This design was run with modified .lib files in place of the original ASAP7 PDK's. Gate delays, capacitances and power were changed (see the excerpt below), so these are not the results of the original ASAP7. The PDK's .lef, .gds and wire RC files are unchanged.

===== config.mk =====
export PLATFORM = asap7
export DESIGN_NAME = serial_tx_arbiter_flat
export DESIGN_NICKNAME = d
export VERILOG_FILES = /design/src/rtl/serial_tx_arbiter_if.sv /design/src/rtl/serial_tx_arbiter.sv /design/src/flat_wrapper.sv
export SDC_FILE = /design/constraint.sdc
export NUM_CORES = 1
export LEC_CHECK = 0
export BUFFER_PORTS_ARGS = -buffer_cell BUFx4_ASAP7_75t_R
export CORE_MARGIN = 2
export CORE_UTILIZATION = 35
export CORNER = WC
export CTS_BUF_LIST = BUFx8_ASAP7_75t_R
export DETAILED_ROUTE_END_ITERATION = 16
export PLACE_DENSITY_LB_ADDON = 0.2
export SYNTH_ARGS = -nofsm -noshare
export SYNTH_HDL_FRONTEND = slang
export SYNTH_SLANG_ARGS = --single-unit
export WC_NLDM_LIB_FILES = /design/modified/asap7sc7p5t_AO_RVT_SS_nldm_211120.lib /design/modified/asap7sc7p5t_INVBUF_RVT_SS_nldm_220122.lib /design/modified/asap7sc7p5t_OA_RVT_SS_nldm_211120.lib /design/modified/asap7sc7p5t_SIMPLE_RVT_SS_nldm_211120.lib /design/modified/asap7sc7p5t_SEQ_RVT_SS_nldm_220123.lib

===== constraint.sdc =====
# times in ps, capacitances in fF
create_clock -name clk27 -period 840 [get_ports clk27]
set_input_delay 42 -clock clk27 [delete_from_list [all_inputs] [get_ports clk27]]
set_output_delay 42 -clock clk27 [all_outputs]
set_load 0.5 [all_outputs]

===== src/rtl/serial_tx_arbiter_if.sv =====
// Bundle between the transmit arbiter, its byte requesters and the shared serial transmitter.
// The master modport is the arbiter side.
interface serial_tx_arbiter_if #(
    parameter int BITS    = 8,
    parameter int NUM_REQ = 4
);
    localparam int GW = $clog2(NUM_REQ);

    // req_valid/req_ack: a requester holds req_valid and its byte steady until the
    // one-cycle req_ack, which means the byte has been latched and may change.
    logic [NUM_REQ-1:0]      req_valid;
    logic [NUM_REQ-1:0]      req_hold;
    logic [NUM_REQ*BITS-1:0] req_data;
    logic [NUM_REQ-1:0]      req_ack;
    logic [NUM_REQ-1:0]      req_done;
    logic                    tx_enable;
    logic [BITS-1:0]         tx_data;
    logic                    tx_ready;
    logic                    tx_word_done;
    logic [GW-1:0]           grant;
    logic                    busy;
    logic                    timeout_err;
    logic                    fsm_state;

    modport master (
        input  req_valid, req_hold, req_data, tx_ready, tx_word_done,
        output req_ack, req_done, tx_enable, tx_data, grant, busy, timeout_err, fsm_state
    );

    modport slave (
        output req_valid, req_hold, req_data, tx_ready, tx_word_done,
        input  req_ack, req_done, tx_enable, tx_data, grant, busy, timeout_err, fsm_state
    );
endinterface


===== src/rtl/serial_tx_arbiter.sv =====
// Round-robin arbiter sharing one serial transmitter between NUM_REQ byte requesters,
// with burst hold priority and a watchdog against a stalled transmitter.
module serial_tx_arbiter #(
    parameter int BITS           = 8,
    parameter int NUM_REQ        = 4,
    parameter int TIMEOUT_CYCLES = 8192
) (
    input  logic                 clk27,
    input  logic                 rst,
    serial_tx_arbiter_if.master  bus
);
    localparam int GW = $clog2(NUM_REQ);
    localparam int TW = $clog2(TIMEOUT_CYCLES);
    localparam logic [TW-1:0] T_LAST  = TW'(TIMEOUT_CYCLES - 1);
    localparam logic [GW-1:0] PTR_RST = GW'(NUM_REQ - 1);

    typedef enum logic {ST_IDLE, ST_TX} state_t;

    state_t               state, state_n;
    logic [GW-1:0]        pointer, pointer_n;
    logic [GW-1:0]        grant_q, grant_n;
    logic [BITS-1:0]      data_q, data_n;
    logic                 en_q, en_n;
    logic                 busy_q, busy_n;
    logic [NUM_REQ-1:0]   ack_q, ack_n;
    logic [NUM_REQ-1:0]   done_q, done_n;
    logic                 terr_q, terr_n;
    logic [TW-1:0]        timer, timer_n;
    logic                 last_done;

    logic [BITS-1:0]      req_bytes [NUM_REQ];
    logic                 win_found;
    logic [GW-1:0]        winner;
    logic [GW-1:0]        cand;
    logic                 done_evt;

    for (genvar i = 0; i < NUM_REQ; i++) begin : g_unpack
        assign req_bytes[i] = bus.req_data[i*BITS +: BITS];
    end

    // The transmitter raises out_next_word near the end of a word; its falling edge marks completion.
    assign done_evt = last_done & ~bus.tx_word_done;

    always_comb begin
        win_found = 1'b0;
        winner    = '0;
        cand      = '0;
        if (bus.req_hold[grant_q] && bus.req_valid[grant_q]) begin
            win_found = 1'b1;
            winner    = grant_q;
        end else begin
            for (int k = 1; k <= NUM_REQ; k++) begin
                cand = GW'((int'(pointer) + k) % NUM_REQ);
                if (!win_found && bus.req_valid[cand]) begin
                    win_found = 1'b1;
                    winner    = cand;
                end
            end
        end
    end

    always_comb begin
        state_n   = state;
        pointer_n = pointer;
        grant_n   = grant_q;
        data_n    = data_q;
        en_n      = en_q;
        busy_n    = busy_q;
        ack_n     = '0;
        done_n    = '0;
        terr_n    = terr_q;
        timer_n   = timer;
        case (state)
            ST_IDLE: begin
                if (bus.tx_ready && win_found) begin
                    data_n         = req_bytes[winner];
                    grant_n        = winner;
                    pointer_n      = winner;
                    ack_n[winner]  = 1'b1;
                    en_n           = 1'b1;
                    busy_n         = 1'b1;
                    timer_n        = '0;
                    state_n        = ST_TX;
                end
            end
            ST_TX: begin
                timer_n = timer + TW'(1);
                // Completion beats the watchdog when both land on the same edge.
                if (done_evt) begin
                    done_n[grant_q] = 1'b1;
                    en_n            = 1'b0;
                    busy_n          = 1'b0;
                    state_n         = ST_IDLE;
                end else if (timer == T_LAST) begin
                    terr_n  = 1'b1;
                    en_n    = 1'b0;
                    busy_n  = 1'b0;
                    state_n = ST_IDLE;
                end
            end
            default: state_n = ST_IDLE;
        endcase
    end

    always_ff @(posedge clk27 or posedge rst) begin
        if (rst) begin
            state     <= ST_IDLE;
            pointer   <= PTR_RST;
            grant_q   <= '0;
            data_q    <= '0;
            en_q      <= 1'b0;
            busy_q    <= 1'b0;
            ack_q     <= '0;
            done_q    <= '0;
            terr_q    <= 1'b0;
            timer     <= '0;
            last_done <= 1'b0;
        end else begin
            state     <= state_n;
            pointer   <= pointer_n;
            grant_q   <= grant_n;
            data_q    <= data_n;
            en_q      <= en_n;
            busy_q    <= busy_n;
            ack_q     <= ack_n;
            done_q    <= done_n;
            terr_q    <= terr_n;
            timer     <= timer_n;
            last_done <= bus.tx_word_done;
        end
    end

    assign bus.tx_enable   = en_q;
    assign bus.tx_data     = data_q;
    assign bus.req_ack     = ack_q;
    assign bus.req_done    = done_q;
    assign bus.grant       = grant_q;
    assign bus.busy        = busy_q;
    assign bus.timeout_err = terr_q;
    assign bus.fsm_state   = (state == ST_TX);
endmodule


===== src/flat_wrapper.sv =====
// flat-port wrapper written by rule: the top's interface ports become plain ports
module serial_tx_arbiter_flat 
#(
    parameter int BITS           = 8,
    parameter int NUM_REQ        = 4,
    parameter int TIMEOUT_CYCLES = 8192
)
  (clk27, rst, bus_req_valid, bus_req_hold, bus_req_data, bus_tx_ready, bus_tx_word_done, bus_req_ack, bus_req_done, bus_tx_enable, bus_tx_data, bus_grant, bus_busy, bus_timeout_err, bus_fsm_state);
  serial_tx_arbiter_if #(.BITS(BITS), .NUM_REQ(NUM_REQ)) bus_i ();
  input  logic clk27;
  input  logic rst;
  input wire logic [$bits(bus_i.req_valid)-1:0] bus_req_valid;
  input wire logic [$bits(bus_i.req_hold)-1:0] bus_req_hold;
  input wire logic [$bits(bus_i.req_data)-1:0] bus_req_data;
  input wire logic [$bits(bus_i.tx_ready)-1:0] bus_tx_ready;
  input wire logic [$bits(bus_i.tx_word_done)-1:0] bus_tx_word_done;
  output wire logic [$bits(bus_i.req_ack)-1:0] bus_req_ack;
  output wire logic [$bits(bus_i.req_done)-1:0] bus_req_done;
  output wire logic [$bits(bus_i.tx_enable)-1:0] bus_tx_enable;
  output wire logic [$bits(bus_i.tx_data)-1:0] bus_tx_data;
  output wire logic [$bits(bus_i.grant)-1:0] bus_grant;
  output wire logic [$bits(bus_i.busy)-1:0] bus_busy;
  output wire logic [$bits(bus_i.timeout_err)-1:0] bus_timeout_err;
  output wire logic [$bits(bus_i.fsm_state)-1:0] bus_fsm_state;
  assign bus_i.req_valid = bus_req_valid;
  assign bus_i.req_hold = bus_req_hold;
  assign bus_i.req_data = bus_req_data;
  assign bus_i.tx_ready = bus_tx_ready;
  assign bus_i.tx_word_done = bus_tx_word_done;
  assign bus_req_ack = bus_i.req_ack;
  assign bus_req_done = bus_i.req_done;
  assign bus_tx_enable = bus_i.tx_enable;
  assign bus_tx_data = bus_i.tx_data;
  assign bus_grant = bus_i.grant;
  assign bus_busy = bus_i.busy;
  assign bus_timeout_err = bus_i.timeout_err;
  assign bus_fsm_state = bus_i.fsm_state;
  serial_tx_arbiter #(.BITS(BITS), .NUM_REQ(NUM_REQ), .TIMEOUT_CYCLES(TIMEOUT_CYCLES)) u_core (.clk27(clk27), .rst(rst), .bus(bus_i));
endmodule

===== asap7_excerpts/config.mk =====
# From asap7/config.mk (excerpt)
# The design's config.mk overrides what is set with ?=.
export DONT_USE_CELLS          = *x1p*_ASAP7* *xp*_ASAP7*
export DONT_USE_CELLS          += SDF* ICG*
export MIN_ROUTING_LAYER       ?= M2
export MIN_CLK_ROUTING_LAYER   ?= M4
export MAX_ROUTING_LAYER       ?= M7

===== asap7_excerpts/tech.lef =====
# From asap7/lef/asap7_tech_1x_201209.lef (excerpt)
LAYER M2
  TYPE ROUTING ;
  DIRECTION HORIZONTAL ;
  WIDTH 0.018 ;
  PITCH 0.045 0.036 ;
END M2
LAYER M3
  TYPE ROUTING ;
  DIRECTION VERTICAL ;
  PITCH 0.036 ;
  WIDTH 0.018 ;
END M3
LAYER M4
  TYPE ROUTING ;
  DIRECTION HORIZONTAL ;
  PITCH 0.048 ;
  WIDTH 0.024 ;
END M4
LAYER M5
  TYPE ROUTING ;
  DIRECTION VERTICAL ;
  PITCH 0.048 ;
  WIDTH 0.024 ;
END M5
LAYER M6
  TYPE ROUTING ;
  DIRECTION HORIZONTAL ;
  PITCH 0.064 ;
  WIDTH 0.032 ;
END M6
LAYER M7
  TYPE ROUTING ;
  DIRECTION VERTICAL ;
  PITCH 0.064 ;
  WIDTH 0.032 ;
  TYPE ROUTING ;
  DIRECTION VERTICAL ;
END M7
# From asap7/lef/asap7sc7p5t_28_R_1x_220121a.lef (excerpt)
SITE asap7sc7p5t
  CLASS CORE ;
  SIZE 0.054 BY 0.270 ;
END asap7sc7p5t

===== asap7_excerpts/setRC.tcl =====
# From asap7/setRC.tcl (excerpt)
# Resistance in kohm and capacitance in fF, per um of wire. Final timing uses extracted values instead.
set_layer_rc -layer M2 -resistance 4.62311E-02 -capacitance 1.84542E-01
set_layer_rc -layer M3 -resistance 3.63251E-02 -capacitance 1.53955E-01
set_layer_rc -layer M4 -resistance 2.03083E-02 -capacitance 1.89434E-01
set_layer_rc -layer M5 -resistance 1.93005E-02 -capacitance 1.71593E-01
set_layer_rc -layer M6 -resistance 1.18619E-02 -capacitance 1.76146E-01
set_layer_rc -layer M7 -resistance 1.25311E-02 -capacitance 1.47030E-01
set_wire_rc -signal -resistance 3.23151E-02 -capacitance 1.73323E-01
set_wire_rc -clock -resistance 5.13971E-02 -capacitance 1.44549E-01

===== asap7_excerpts/modified/cells.lib =====
/* modified .lib: these are not the original PDK's values */
/* Excerpt of the modified library that the flow read. Cells: for some kinds of gate, the type with
   the most total area after synthesis of the first run. It also covers part of the worst setup path
   after layout of the first run. Some of that path's arcs have their delay table, with only the
   index points near the path's slews and loads. Of an arc's conditions, only those that set its
   delay on the path are kept. The other tables are samples, cut to their first index points. Units
   and nominal conditions, the same in each file, are given once. Other cells, attributes and tables
   are omitted. */
/* /design/modified/asap7sc7p5t_AO_RVT_SS_nldm_211120.lib (modified) */
library (asap7sc7p5t_AO_RVT_SS_nldm_211120) {
  delay_model : table_lookup;
  capacitive_load_unit (1,ff);
  leakage_power_unit : "1pW";
  time_unit : "1ps";
  voltage_unit : "1V";
  nom_voltage : 0.63;
  lu_table_template (delay_template_7x7_x1) {
    variable_1 : input_net_transition;
    variable_2 : total_output_net_capacitance;
  }
  power_lut_template (power_template_7x7_x1) {
    variable_1 : input_transition_time;
    variable_2 : total_output_net_capacitance;
  }
  cell (AO21x1_ASAP7_75t_R) {
    area : 0.08748;
    pin (Y) {
      direction : output;
      function : "(A1 * A2) + (B)";
      max_capacitance : 46.08;
      timing () {
        related_pin : "B";
        timing_sense : positive_unate;
        timing_type : combinational;
        when : "(!A1 * A2)";
        cell_fall (delay_template_7x7_x1) {
          index_1 ("80, 160");
          index_2 ("0.72, 1.44");
          values ( \
            "38.5122, 42.6385", \
            "46.622, 50.9642" \
          );
        }
      }
    }
    pin (A1) {
      direction : input;
      capacitance : 0.370444;
      rise_capacitance : 0.370444;
      fall_capacitance : 0.365083;
    }
    pin (A2) {
      direction : input;
      capacitance : 0.380341;
      rise_capacitance : 0.38017;
      fall_capacitance : 0.380341;
    }
    pin (B) {
      direction : input;
      capacitance : 0.380982;
      rise_capacitance : 0.378246;
      fall_capacitance : 0.380982;
    }
  }
  cell (AO32x1_ASAP7_75t_R) {
    area : 0.11664;
    pin (Y) {
      direction : output;
      function : "(A1 * A2 * A3) + (B1 * B2)";
      max_capacitance : 46.08;
      timing () {
        related_pin : "A1";
        timing_sense : positive_unate;
        timing_type : combinational;
        when : "(A2 * A3 * B1 * !B2)";
        cell_rise (delay_template_7x7_x1) {
          index_1 ("20, 40, 80");
          index_2 ("5.76, 11.52");
          values ( \
            "59.7997, 90.5688", \
            "64.8583, 95.6417", \
            "72.9377, 103.755" \
          );
        }
      }
    }
    pin (A1) {
      direction : input;
      capacitance : 0.336224;
      rise_capacitance : 0.334156;
      fall_capacitance : 0.336224;
    }
    pin (A2) {
      direction : input;
      capacitance : 0.275655;
      rise_capacitance : 0.275655;
      fall_capacitance : 0.273724;
    }
    pin (A3) {
      direction : input;
      capacitance : 0.310431;
      rise_capacitance : 0.310431;
      fall_capacitance : 0.30768;
    }
    pin (B1) {
      direction : input;
      capacitance : 0.299082;
      rise_capacitance : 0.299082;
      fall_capacitance : 0.298913;
    }
    pin (B2) {
      direction : input;
      capacitance : 0.268628;
      rise_capacitance : 0.268628;
      fall_capacitance : 0.265611;
    }
  }
  cell (AOI211x1_ASAP7_75t_R) {
    area : 0.17496;
    leakage_power () {
      value : 1134.73;
    }
    pin (Y) {
      direction : output;
      function : "(!A1 * !B * !C) + (!A2 * !B * !C)";
      max_capacitance : 46.08;
      internal_power () {
        related_pin : "C";
        when : "(!A1 * !A2 * !B)";
        rise_power (power_template_7x7_x1) {
          index_1 ("5, 10");
          index_2 ("0.72, 1.44");
          values ( \
            "0.229336, 0.231792", \
            "0.224561, 0.227302" \
          );
        }
      }
    }
    pin (A1) {
      direction : input;
      capacitance : 0.547726;
      rise_capacitance : 0.545856;
      fall_capacitance : 0.547726;
    }
    pin (A2) {
      direction : input;
      capacitance : 0.606861;
      rise_capacitance : 0.60002;
      fall_capacitance : 0.606861;
    }
    pin (B) {
      direction : input;
      capacitance : 0.590484;
      rise_capacitance : 0.584195;
      fall_capacitance : 0.590484;
    }
    pin (C) {
      direction : input;
      capacitance : 0.651174;
      rise_capacitance : 0.651174;
      fall_capacitance : 0.649122;
    }
  }
}
/* /design/modified/asap7sc7p5t_INVBUF_RVT_SS_nldm_220122.lib (modified) */
library (asap7sc7p5t_INVBUF_RVT_SS_nldm_211120) {
  lu_table_template (delay_template_7x7_x1) {
    variable_1 : input_net_transition;
    variable_2 : total_output_net_capacitance;
  }
  power_lut_template (power_template_7x7_x1) {
    variable_1 : input_transition_time;
    variable_2 : total_output_net_capacitance;
  }
  cell (BUFx2_ASAP7_75t_R) {
    area : 0.0729;
    leakage_power () {
      value : 1188.12;
    }
    pin (Y) {
      direction : output;
      function : "A";
      max_capacitance : 92.16;
      timing () {
        related_pin : "A";
        timing_sense : positive_unate;
        timing_type : combinational;
        cell_rise (delay_template_7x7_x1) {
          index_1 ("5, 10, 20");
          index_2 ("1.44, 2.88, 5.76");
          values ( \
            "20.2579, 24.655, 32.6733", \
            "21.8325, 26.2492, 34.185", \
            "24.8145, 29.1914, 37.2171" \
          );
        }
      }
    }
    pin (A) {
      direction : input;
      capacitance : 0.430525;
      rise_capacitance : 0.430525;
      fall_capacitance : 0.430419;
    }
  }
  cell (INVx1_ASAP7_75t_R) {
    area : 0.04374;
    leakage_power () {
      value : 403.08;
    }
    pin (Y) {
      direction : output;
      function : "!A";
      max_capacitance : 46.08;
      timing () {
        related_pin : "A";
        timing_sense : negative_unate;
        timing_type : combinational;
        cell_rise (delay_template_7x7_x1) {
          index_1 ("5, 10");
          index_2 ("0.72, 1.44");
          values ( \
            "8.64435, 12.7223", \
            "10.1838, 14.2898" \
          );
        }
      }
      internal_power () {
        related_pin : "A";
        rise_power (power_template_7x7_x1) {
          index_1 ("5, 10, 20");
          index_2 ("0.72, 1.44, 2.88");
          values ( \
            "0.106425, 0.108068, 0.109236", \
            "0.103383, 0.105725, 0.107101", \
            "0.0998968, 0.101516, 0.103241" \
          );
        }
      }
    }
    pin (A) {
      direction : input;
      capacitance : 0.61928;
      rise_capacitance : 0.61928;
      fall_capacitance : 0.61858;
    }
  }
}
/* /design/modified/asap7sc7p5t_OA_RVT_SS_nldm_211120.lib (modified) */
library (asap7sc7p5t_OA_RVT_SS_nldm_211120) {
  lu_table_template (delay_template_7x7_x1) {
    variable_1 : input_net_transition;
    variable_2 : total_output_net_capacitance;
  }
  cell (OA211x2_ASAP7_75t_R) {
    area : 0.11664;
    pin (Y) {
      direction : output;
      function : "(A1 * B * C) + (A2 * B * C)";
      max_capacitance : 92.16;
      timing () {
        related_pin : "B";
        timing_sense : positive_unate;
        timing_type : combinational;
        when : "(A1 * A2 * C)";
        cell_fall (delay_template_7x7_x1) {
          index_1 ("10, 20");
          index_2 ("1.44, 2.88");
          values ( \
            "65.7864, 73.319", \
            "69.6615, 77.191" \
          );
        }
      }
      timing () {
        related_pin : "C";
        timing_sense : positive_unate;
        timing_type : combinational;
        when : "(A1 * !A2 * B)";
        cell_rise (delay_template_7x7_x1) {
          index_1 ("20, 40");
          index_2 ("1.44, 2.88, 5.76");
          values ( \
            "51.9552, 59.8425, 73.0729", \
            "56.7013, 64.5118, 77.72" \
          );
        }
      }
    }
    pin (A1) {
      direction : input;
      capacitance : 0.389165;
      rise_capacitance : 0.387046;
      fall_capacitance : 0.389165;
    }
    pin (A2) {
      direction : input;
      capacitance : 0.414007;
      rise_capacitance : 0.414007;
      fall_capacitance : 0.41362;
    }
    pin (B) {
      direction : input;
      capacitance : 0.31385;
      rise_capacitance : 0.31385;
      fall_capacitance : 0.309544;
    }
    pin (C) {
      direction : input;
      capacitance : 0.322634;
      rise_capacitance : 0.322634;
      fall_capacitance : 0.316711;
    }
  }
  cell (OAI22x1_ASAP7_75t_R) {
    area : 0.1458;
    leakage_power () {
      value : 1276.84;
    }
    pin (Y) {
      direction : output;
      function : "(!A1 * !A2) + (!B1 * !B2)";
      max_capacitance : 46.08;
    }
    pin (A1) {
      direction : input;
      capacitance : 0.848281;
      rise_capacitance : 0.841508;
      fall_capacitance : 0.848281;
    }
    pin (A2) {
      direction : input;
      capacitance : 0.967319;
      rise_capacitance : 0.967319;
      fall_capacitance : 0.965591;
    }
    pin (B1) {
      direction : input;
      capacitance : 0.77415;
      rise_capacitance : 0.77415;
      fall_capacitance : 0.771993;
    }
    pin (B2) {
      direction : input;
      capacitance : 0.893084;
      rise_capacitance : 0.893084;
      fall_capacitance : 0.88359;
    }
  }
}
/* /design/modified/asap7sc7p5t_SIMPLE_RVT_SS_nldm_211120.lib (modified) */
library (asap7sc7p5t_SIMPLE_RVT_SS_nldm_211120) {
  lu_table_template (delay_template_7x7_x1) {
    variable_1 : input_net_transition;
    variable_2 : total_output_net_capacitance;
  }
  cell (AND2x2_ASAP7_75t_R) {
    area : 0.08748;
    leakage_power () {
      value : 1084.06;
    }
    pin (Y) {
      direction : output;
      function : "(A * B)";
      max_capacitance : 92.16;
      timing () {
        related_pin : "A";
        timing_sense : positive_unate;
        timing_type : combinational;
        cell_rise (delay_template_7x7_x1) {
          index_1 ("5, 10");
          index_2 ("1.44, 2.88");
          values ( \
            "31.4481, 37.7538", \
            "33.0328, 39.3354" \
          );
        }
      }
    }
    pin (A) {
      direction : input;
      capacitance : 0.331147;
      rise_capacitance : 0.331147;
      fall_capacitance : 0.323494;
    }
    pin (B) {
      direction : input;
      capacitance : 0.362887;
      rise_capacitance : 0.362517;
      fall_capacitance : 0.362887;
    }
  }
  cell (NAND2x1_ASAP7_75t_R) {
    area : 0.08748;
    leakage_power () {
      value : 591.542;
    }
    pin (Y) {
      direction : output;
      function : "(!A) + (!B)";
      max_capacitance : 46.08;
      timing () {
        related_pin : "A";
        timing_sense : negative_unate;
        timing_type : combinational;
        cell_rise (delay_template_7x7_x1) {
          index_1 ("5, 10");
          index_2 ("0.72, 1.44, 2.88");
          values ( \
            "14.9452, 19.6842, 28.9624", \
            "16.5869, 21.3665, 30.6832" \
          );
        }
      }
    }
    pin (A) {
      direction : input;
      capacitance : 0.924899;
      rise_capacitance : 0.924899;
      fall_capacitance : 0.89242;
    }
    pin (B) {
      direction : input;
      capacitance : 0.924444;
      rise_capacitance : 0.924352;
      fall_capacitance : 0.924444;
    }
  }
  cell (NOR2x1_ASAP7_75t_R) {
    area : 0.08748;
    leakage_power () {
      value : 987.347;
    }
    pin (Y) {
      direction : output;
      function : "(!A * !B)";
      max_capacitance : 46.08;
      timing () {
        related_pin : "A";
        timing_sense : negative_unate;
        timing_type : combinational;
        cell_rise (delay_template_7x7_x1) {
          index_1 ("20, 40, 80");
          index_2 ("0.72, 1.44, 2.88");
          values ( \
            "19.5063, 24.5091, 34.3594", \
            "23.6334, 29.583, 39.932", \
            "28.4676, 36.017, 48.3997" \
          );
        }
      }
    }
    pin (A) {
      direction : input;
      capacitance : 0.977813;
      rise_capacitance : 0.949616;
      fall_capacitance : 0.977813;
    }
    pin (B) {
      direction : input;
      capacitance : 0.99388;
      rise_capacitance : 0.99388;
      fall_capacitance : 0.992088;
    }
  }
  cell (OR2x2_ASAP7_75t_R) {
    area : 0.08748;
    pin (Y) {
      direction : output;
      function : "(A) + (B)";
      max_capacitance : 92.16;
      timing () {
        related_pin : "B";
        timing_sense : positive_unate;
        timing_type : combinational;
        cell_rise (delay_template_7x7_x1) {
          index_1 ("80, 160");
          index_2 ("1.44, 2.88");
          values ( \
            "57.076, 63.6203", \
            "74.5236, 81.4204" \
          );
        }
      }
    }
    pin (A) {
      direction : input;
      capacitance : 0.402079;
      rise_capacitance : 0.394947;
      fall_capacitance : 0.402079;
    }
    pin (B) {
      direction : input;
      capacitance : 0.413798;
      rise_capacitance : 0.413798;
      fall_capacitance : 0.412943;
    }
  }
  cell (OR3x1_ASAP7_75t_R) {
    area : 0.08748;
    leakage_power () {
      value : 961.392;
    }
    pin (Y) {
      direction : output;
      function : "(A) + (B) + (C)";
      max_capacitance : 46.08;
    }
    pin (A) {
      direction : input;
      capacitance : 0.466802;
      rise_capacitance : 0.466802;
      fall_capacitance : 0.466173;
    }
    pin (B) {
      direction : input;
      capacitance : 0.434268;
      rise_capacitance : 0.428663;
      fall_capacitance : 0.434268;
    }
    pin (C) {
      direction : input;
      capacitance : 0.43471;
      rise_capacitance : 0.427116;
      fall_capacitance : 0.43471;
    }
  }
  cell (TIEHIx1_ASAP7_75t_R) {
    area : 0.04374;
    leakage_power () {
      value : 0.756108;
    }
    pin (H) {
      direction : output;
      function : "1";
    }
  }
  cell (XNOR2x2_ASAP7_75t_R) {
    area : 0.16038;
    leakage_power () {
      value : 2623.97;
    }
    pin (Y) {
      direction : output;
      function : "(A * B) + (!A * !B)";
      max_capacitance : 92.16;
      timing () {
        related_pin : "A";
        timing_sense : positive_unate;
        timing_type : combinational;
        when : "B";
        cell_rise (delay_template_7x7_x1) {
          index_1 ("5, 10");
          index_2 ("1.44, 2.88");
          values ( \
            "30.2923, 35.8828", \
            "31.5495, 37.1419" \
          );
        }
      }
    }
    pin (A) {
      direction : input;
      capacitance : 0.784906;
      rise_capacitance : 0.784198;
      fall_capacitance : 0.784906;
    }
    pin (B) {
      direction : input;
      capacitance : 0.747148;
      rise_capacitance : 0.747148;
      fall_capacitance : 0.673074;
    }
  }
}
/* /design/modified/asap7sc7p5t_SEQ_RVT_SS_nldm_220123.lib (modified) */
library (asap7sc7p5t_SEQ_RVT_SS_nldm_220123) {
  lu_table_template (delay_template_7x7) {
    variable_1 : input_net_transition;
    variable_2 : total_output_net_capacitance;
  }
  power_lut_template (passive_power_template_7x1) {
    variable_1 : input_transition_time;
  }
  cell (DFFASRHQNx1_ASAP7_75t_R) {
    area : 0.37908;
    leakage_power () {
      value : 2682.94;
    }
    pin (QN) {
      direction : output;
      function : "IQN";
      max_capacitance : 46.08;
      timing () {
        related_pin : "CLK";
        timing_sense : non_unate;
        timing_type : rising_edge;
        cell_fall (delay_template_7x7) {
          index_1 ("5, 10, 20");
          index_2 ("2.88, 5.76, 11.52");
          values ( \
            "134.023, 160.533, 202.672", \
            "136.417, 162.909, 205.095", \
            "141.169, 167.672, 209.831" \
          );
        }
      }
    }
    pin (CLK) {
      direction : input;
      capacitance : 0.321147;
      rise_capacitance : 0.321147;
      fall_capacitance : 0.320713;
      internal_power () {
        when : "(!D * !RESETN * !SETN * !QN)";
        rise_power (passive_power_template_7x1) {
          index_1 ("5, 10");
          values ( \
            "0.312034, 0.309723" \
          );
        }
      }
    }
    pin (D) {
      direction : input;
      capacitance : 0.39058;
      rise_capacitance : 0.39058;
      fall_capacitance : 0.386053;
    }
    pin (RESETN) {
      direction : input;
      capacitance : 0.520979;
      rise_capacitance : 0.520979;
      fall_capacitance : 0.518789;
    }
    pin (SETN) {
      direction : input;
      capacitance : 0.759543;
      rise_capacitance : 0.759543;
      fall_capacitance : 0.759166;
    }
    ff (IQN,IQNN) {
      clear : "!SETN";
      clocked_on : "CLK";
      next_state : "!D";
      preset : "!RESETN";
    }
  }
}

Results with the modified .lib:
---- The excerpt's cells in the synthesized netlist of the first run ----
instances and area
  cell type                      number  area of all instances (µm²)
  DFFASRHQNx1                    37      14.026
  AOI211x1                       14      2.449
  INVx1                          40      1.750
  BUFx2                          21      1.531
  OAI22x1                        10      1.458
  AO21x1                         15      1.312
  AND2x2                         12      1.050
  NOR2x1                         10      0.875
  OA211x2                        7       0.816
  OR3x1                          7       0.612
  XNOR2x2                        3       0.481
  AO32x1                         3       0.350
  NAND2x1                        4       0.350
  OR2x2                          4       0.350
  TIEHIx1                        1       0.044
  types not in the excerpt (12)  36      3.995
  all cells                      224     31.449

---- Cell delays on the worst setup path of the routed design of the first run ----
Extracted parasitics: loads include the wires, and delays are computed at the effective capacitance, not at the whole load.
start of the path
  path kind ............................... reg-to-reg
  launch clock arrival .................... 53.0 ps
arc by arc
  cell type    timing arc  edges         input wire delay (ps)  input transition (ps)  fanout  load (fF)  cell delay (ps)
  DFFASRHQNx1  CLK -> QN   rise -> fall  0.0                    17.4                   9       5.30       161.8
  AO21x1       B -> Y      fall -> fall  0.7                    110.5                  1       0.37       39.6
  OA211x2      B -> Y      fall -> fall  0.0                    12.0                   3       2.46       71.8
  NOR2x1       A -> Y      fall -> rise  0.2                    37.1                   4       2.08       33.3
  AO32x1       A1 -> Y     rise -> rise  0.2                    41.4                   13      8.27       77.9
  OR3x1        C -> Y      rise -> rise  1.3                    109.1                  9       8.60       112.8
  OR2x2        B -> Y      rise -> rise  0.3                    157.1                  1       0.42       69.0
  OA211x2      C -> Y      rise -> rise  0.0                    20.1                   1       0.56       47.2
at the end point
  arrival time ............................ 669.4 ps
  data required time ...................... 853.3 ps
  setup slack ............................. 183.9 ps

Results with the modified .lib:
==> flow_summary.json, run 1 <==
{
  "die_y_um": 13.5,
  "numClockSinks": 37,
  "synth_area_leaders": "DFFASRHQNx1 45%, AOI211x1 7.8%, INVx1 5.6%, BUFx2 4.9%, OAI22x1 4.6%",
  "synth_compound_area_share_pct": 25.9,
  "io_buffers": 65,
  "h-tree-depth": 2,
  "multi_input_comb_area_um2": 13.8,
  "clockRootBuffer": "BUFx8",
  "num_rows": 34,
  "final_common_cell": "BUFx4",
  "wl_per_cell_um": 1.81,
  "wl_m3_um": 311,
  "synth-xor-area-share_pct": 2.04,
  "vias_per_cell": 6.08,
  "dieArea_um2": 182,
  "hold_violations": 0,
  "areaGrowthSynthToFinish_pct": 30.6,
  "wirelength_um": 689,
  "rr_endpoint": "u_core.bus.tx_data[5]",
  "avgSynthCellArea_um2": 0.140,
  "ios": 66,
  "hpwl_um": 556,
  "diodes": 0,
  "fillers": 465,
  "grt_max_degree": 38,
  "via_count": 2309,
  "startpoint": "u_core.bus.grant[0]",
  "required_ps": 853,
  "hp-class": "in2reg",
  "period_minus_slack_ps": 656,
  "cts_buffers": 5,
  "power_switching_mw": 0.0514,
  "cp_max_fo": 13,
  "grt_pass1_wl_mm": 1.10,
  "tightest_slew_ps": 177,
  "track_usage_pct": 4.70,
  "nets": 355,
  "r2r_slack_ps": 184,
  "regArea_um2": 14.0,
  "synth_fa_ha_area_share_pct": 0,
  "cts_resized": 0,
  "cp.arrival_ps": 669,
  "yosysUniqueCellTypes": 27,
  "clk_pin_slew_ps": 17,
  "leakage_nw": 266,
  "r2r_cells": 7,
  "yosys.area.top_type": "DFFASRHQNx1",
  "drive_above_1_share_pct": 34.3,
  "skew_ps": 2.17,
  "max_cap_violations": 0,
  "cp-end-kind": "flop",
  "clock_path_buffers": 2,
  "start_util_pct": 36.5,
  "core_area_um2": 86.3,
  "die_w_um": 13.5,
  "yosysTopAreaCellShare_pct": 44.6,
  "synthSimpleGateAreaFrac_pct": 15.9,
  "endpoint": "u_core.bus.tx_data[5]",
  "pwr-share-comb_pct": 41.0,
  "ant_nets": 0,
  "grt_pass1_vias": 2172,
  "rsz0062_at_grt": "no",
  "relSlewSlack_pct": 44.6,
  "clockPowerShare_pct": 18.3,
  "ys_seq_area_share_pct": 44.6,
  "tritoncts": "done",
  "cp-start-kind": "flop",
  "switching_share_pct": 25.6,
  "setup_viol": 0,
  "grt_overflow": 0,
  "drtIter0Drc": 55,
  "critPathKind": "reg2reg",
  "drc": 0,
  "synth_cells": 224,
  "tns_ps": 0,
  "synth-seq-cells": 37,
  "worstReg2RegStart": "u_core.bus.grant[0]",
  "drt_first_pass_iters": 2,
  "seq_power_share_pct": 40.7,
  "fin_crit_sh_pct": 78.1,
  "finalMaxSlewViolations": 0,
  "clock.fmax_mhz": 1520,
  "yosysWarnings": 1,
  "gp_congestion": 0.545,
  "max-vdd-ir-drop_v": 0.00127,
  "synthesis.area_um2": 31.4,
  "clkLatencyLatePin_ps": 53,
  "synth_comb_area_leader": "compound AO/OA/AOI/OAI gates",
  "dp_slack_ps": 191,
  "status": "finished, final reports clean",
  "wl_m4_um": 41,
  "setup_ws_ps": 184,
  "drt-m2-wl_um": 244,
  "powerDensity_mw_per_mm2": 4880,
  "p_int_mw": 0.149,
  "final_cell_mix": "65 x BUFx4, 40 x INVx1, 37 x DFFASRHQNx1, 37 x TIEHIx1, 15 x AO21x1"
}
==> through the flow <==
stage	cell area (um2)	power, mW	utilization [%]	hold WS [ps]	cells
final	41.1	0.201	47.6	12.3	380
after global routing	41.1	0.209	47.6	10.2	380
after CTS	41.1	0.203	47.6	11.6	380
after detailed placement	40.0	0.166	46.3	52.3	371
after global placement	40.0	0.165	46.3	52.3	371
after floorplan	33.0	0.140	-	17.7	260
==> worst max-delay path, cell delays in order (launching register included) <==
cell	delay, ps
DFFASRHQNx1	162
AO21x1	40
OA211x2	72
NOR2x1	33
AO32x1	78
OR3x1	113
OR2x2	69
OA211x2	47
==> routing by layer <==
layer | track usage (%) | up-vias | share of wire, %
M1 | - | 879 | -
M2 | 9.63 | 1231 | 35
M3 | 8.73 | 121 | 45
M4 | 1.44 | 74 | 6.0
M5 | 3.44 | 2 | 13
M6 | 0 | 2 | 0
M7 | 0 | - | 0
==> cells by family after synthesis <==
group	count (synthesis)
other	1
AO/OA/AOI/OAI	64
AND/OR/NAND/NOR	54
XOR/XNOR	4
buffers and inverters	64
flip-flops	37
==> synth_stat cells (all sizes together) <==
cell / count
DFFASRHQN: 37
NOR2: 10
BUF: 24
OR4: 2
INV: 40
AND2: 12
XNOR2: 3
OA22: 1
OR5: 3
AND3: 10
AO32: 3
TIEHI: 1
XOR2: 1
OA211: 7
OAI21: 7
OAI22: 10
NAND3: 2
AO221: 1
OR3: 7
AOI21: 3
OA21: 3
OR2: 4
AO21: 15
NAND2: 4
AOI211: 14
==> timing repair <==
action | 4_1_cts | 5_1_grt
endpoints found under the hold margin | 1 | 0
hold buffers | 1 | 0
setup buffers | 0 | 0
==> worst min path at each step <==
stage / from / end / slack (ps) / cells past startpoint
after global routing: bus_tx_word_done / u_core.last_done / 10 / 2
after detailed placement: bus_tx_word_done / u_core.last_done / 52 / 1
after floorplan: bus_tx_word_done / u_core.last_done / 18 / 0
after global placement: bus_tx_word_done / u_core.last_done / 52 / 1
after CTS: bus_tx_word_done / u_core.last_done / 12 / 2
final: bus_tx_word_done / u_core.last_done / 12 / 2
==> registers in the layout, indices dropped and copies added, names as in the netlist <==
name	cells
u_core.timer	13
u_core.bus.timeout_err	1
u_core.bus.fsm_state	1
u_core.bus.tx_enable	1
u_core.bus.grant	2
u_core.last_done	1
u_core.bus.req_done	4
u_core.bus.tx_data	8
u_core.pointer	2
u_core.bus.req_ack	4
==> power groups by stage <==
| stage | clock [mW] | sequential (mW) | combinational [mW] |
|---|---|---|---|
| 2_1_floorplan | 0 | 0.0795 | 0.0604 |
| 3_3_place_gp | 0 | 0.0822 | 0.0827 |
| 3_5_place_dp | 0 | 0.0826 | 0.0831 |
| 4_1_cts | 0.0375 | 0.0817 | 0.0834 |
| 5_1_grt | 0.0388 | 0.0827 | 0.0877 |
| 6_report | 0.0367 | 0.0817 | 0.0822 |
==> area by class of cell <==
type | instances | share of cell area (%)
Tap cell | 68 | 4.83
Clock inverter | 3 | 0.426
Sequential cell | 37 | 34.1
Clock buffer | 5 | 2.13
Tie cell | 37 | 3.94
Inverter | 40 | 4.26
Multi-Input combinational cell | 122 | 33.5
Timing Repair Buffer | 68 | 16.7
No activity file was read; power rests on OpenSTA's default activity.
==> run 2, diff against run 1 <==
Clock period 840 ps to 610 ps, I/O delays scaled along.
Results with the modified .lib:
==> flow_summary.json, run 2 (synthesized netlist as in run 1, its figures left out) <==
{
  "max-vdd-ir-drop_v": 0.00160,
  "drc": 0,
  "largest_register_ffs": 13,
  "die_w_um": 13.5,
  "cp.arrival_ps": 610,
  "io_buffers": 65,
  "wl_m3_um": 325,
  "dieArea_um2": 182,
  "cts_resized": 0,
  "cp-start-kind": "flop",
  "finalPower_mw": 0.286,
  "ant_nets": 0,
  "tns_ps": 0,
  "nets": 365,
  "multi_input_comb_area_um2": 13.8,
  "clkLatencyLatePin_ps": 53,
  "hpwl_um": 566,
  "clock.fmax_mhz": 1760,
  "regArea_um2": 14.0,
  "clockRootBuffer": "BUFx8",
  "core_area_um2": 86.3,
  "dp_cells": 380,
  "final_cell_mix": "65 x BUFx4, 42 x INVx1, 37 x DFFASRHQNx1, 37 x TIEHIx1, 15 x AO21x1",
  "diodes": 0,
  "status": "finished, final reports clean",
  "clock_path_buffers": 2,
  "wirelength_um": 688,
  "final_common_cell": "BUFx4",
  "fin_crit_sh_pct": 92.9,
  "powerDensity_mw_per_mm2": 6820,
  "regMostFlops": "u_core.timer",
  "fillers": 496,
  "required_ps": 654,
  "grt_max_degree": 38,
  "h-tree-depth": 2,
  "postCtsSetupBuffers": 0,
  "track_usage_pct": 4.67,
  "tritoncts": "done",
  "cts_hold_buf": 1,
  "skew_ps": 2.17,
  "wl_per_cell_um": 1.76,
  "stdcell_count": 390,
  "grt_pass1_vias": 2243,
  "start_util_pct": 36.5,
  "cts_buffers": 5,
  "grt_pass1_wl_mm": 1.09,
  "drt-m2-wl_um": 236,
  "clk_pin_slew_ps": 17,
  "leakage_nw": 276,
  "setup_viol": 0,
  "cp-end-kind": "flop",
  "areaGrowthSynthToFinish_pct": 33.3,
  "cp_max_fo": 5,
  "drt_first_pass_iters": 2,
  "die_y_um": 13.5,
  "via_count": 2297,
  "num_rows": 34,
  "drtIter0Drc": 57,
  "wl_m4_um": 42,
  "rsz0062_at_grt": "no",
  "period_minus_slack_ps": 567,
  "numClockSinks": 37,
  "hp-class": "in2reg",
  "max_cap_violations": 0,
  "gp_congestion": 0.566,
  "vias_per_cell": 5.89,
  "drive_above_1_share_pct": 35.7,
  "ios": 66,
  "critPathKind": "reg2reg",
  "fin_util_pct": 48.6,
  "finalMaxSlewViolations": 0,
  "hold_violations": 0,
  "tightest_slew_ps": 146,
  "grt_overflow": 0,
  "relSlewSlack_pct": 54.2
}
## run 2: power by group
| part | switching, mW | leakage (nW) | internal, mW | total [mW] |
|---|---|---|---|---|
| registers | 0.0107 | 54.4 | 0.0985 | 0.109 |
| logic | 0.0453 | 210 | 0.0814 | 0.127 |
| clock network | 0.0152 | 11.2 | 0.0342 | 0.0495 |
| total | 0.0713 | 276 | 0.214 | 0.286 |
## run 2: per-layer routing
layer / vias to the layer above / GRT usage, % / share of wire (%)
M7: - / 0 / 0
M6: 6 / 0 / 0
M5: 6 / 3.22 / 12
M4: 62 / 1.62 / 6.1
M3: 103 / 8.92 / 47
M2: 1221 / 9.30 / 34
M1: 899 / - / -
## run 2: worst paths after layout
| path | startpoint | end | slack [ps] | depth (start not counted) |
|---|---|---|---|---|
| max | u_core.timer[1] | u_core.timer[10] | 43 | 7 |
| min | bus_req_data[9] | u_core.bus.tx_data[1] | 5 | 3 |
| max reg2reg | u_core.timer[1] | u_core.timer[10] | 43 | 7 |
| min reg2reg | u_core.bus.tx_data[4] | u_core.bus.tx_data[4] | 101 | 1 |
| max in group asynchronous | rst | u_core.pointer[0] | 517 | 3 |
| min in group asynchronous | rst | u_core.bus.tx_data[2] | 10 | 3 |
## run 2: area by class of cell
| cell class | instances | area share, % |
|---|---|---|
| flip-flops and latches | 37 | 33.5 |
| multi-input cells | 122 | 32.9 |
| repair buffers | 78 | 18.5 |
| well taps | 68 | 4.73 |
| inverters | 40 | 4.17 |
| tie cells | 37 | 3.86 |
| clock buffers | 5 | 2.09 |
| clock inverters | 3 | 0.348 |
## run 2: metrics by stage
stage	instance area (um2)	setup WS, ps	hold WS (ps)
2_1_floorplan	33.0	0.935	6.17
3_3_place_gp	40.8	51.8	40.5
3_5_place_dp	40.8	44.2	40.4
4_1_cts	41.8	42.9	0.518
5_1_grt	41.9	27.9	6.94
6_report	41.9	43.3	5.33
## run 2: worst max-delay path: stages (launching register included)
cell and delay, ps:
DFFASRHQNx1 114, OR3x1 76, OR3x1 71, OR3x1 80, OR3x1 70, OR2x2 56, OA211x2 62, AO21x1 28
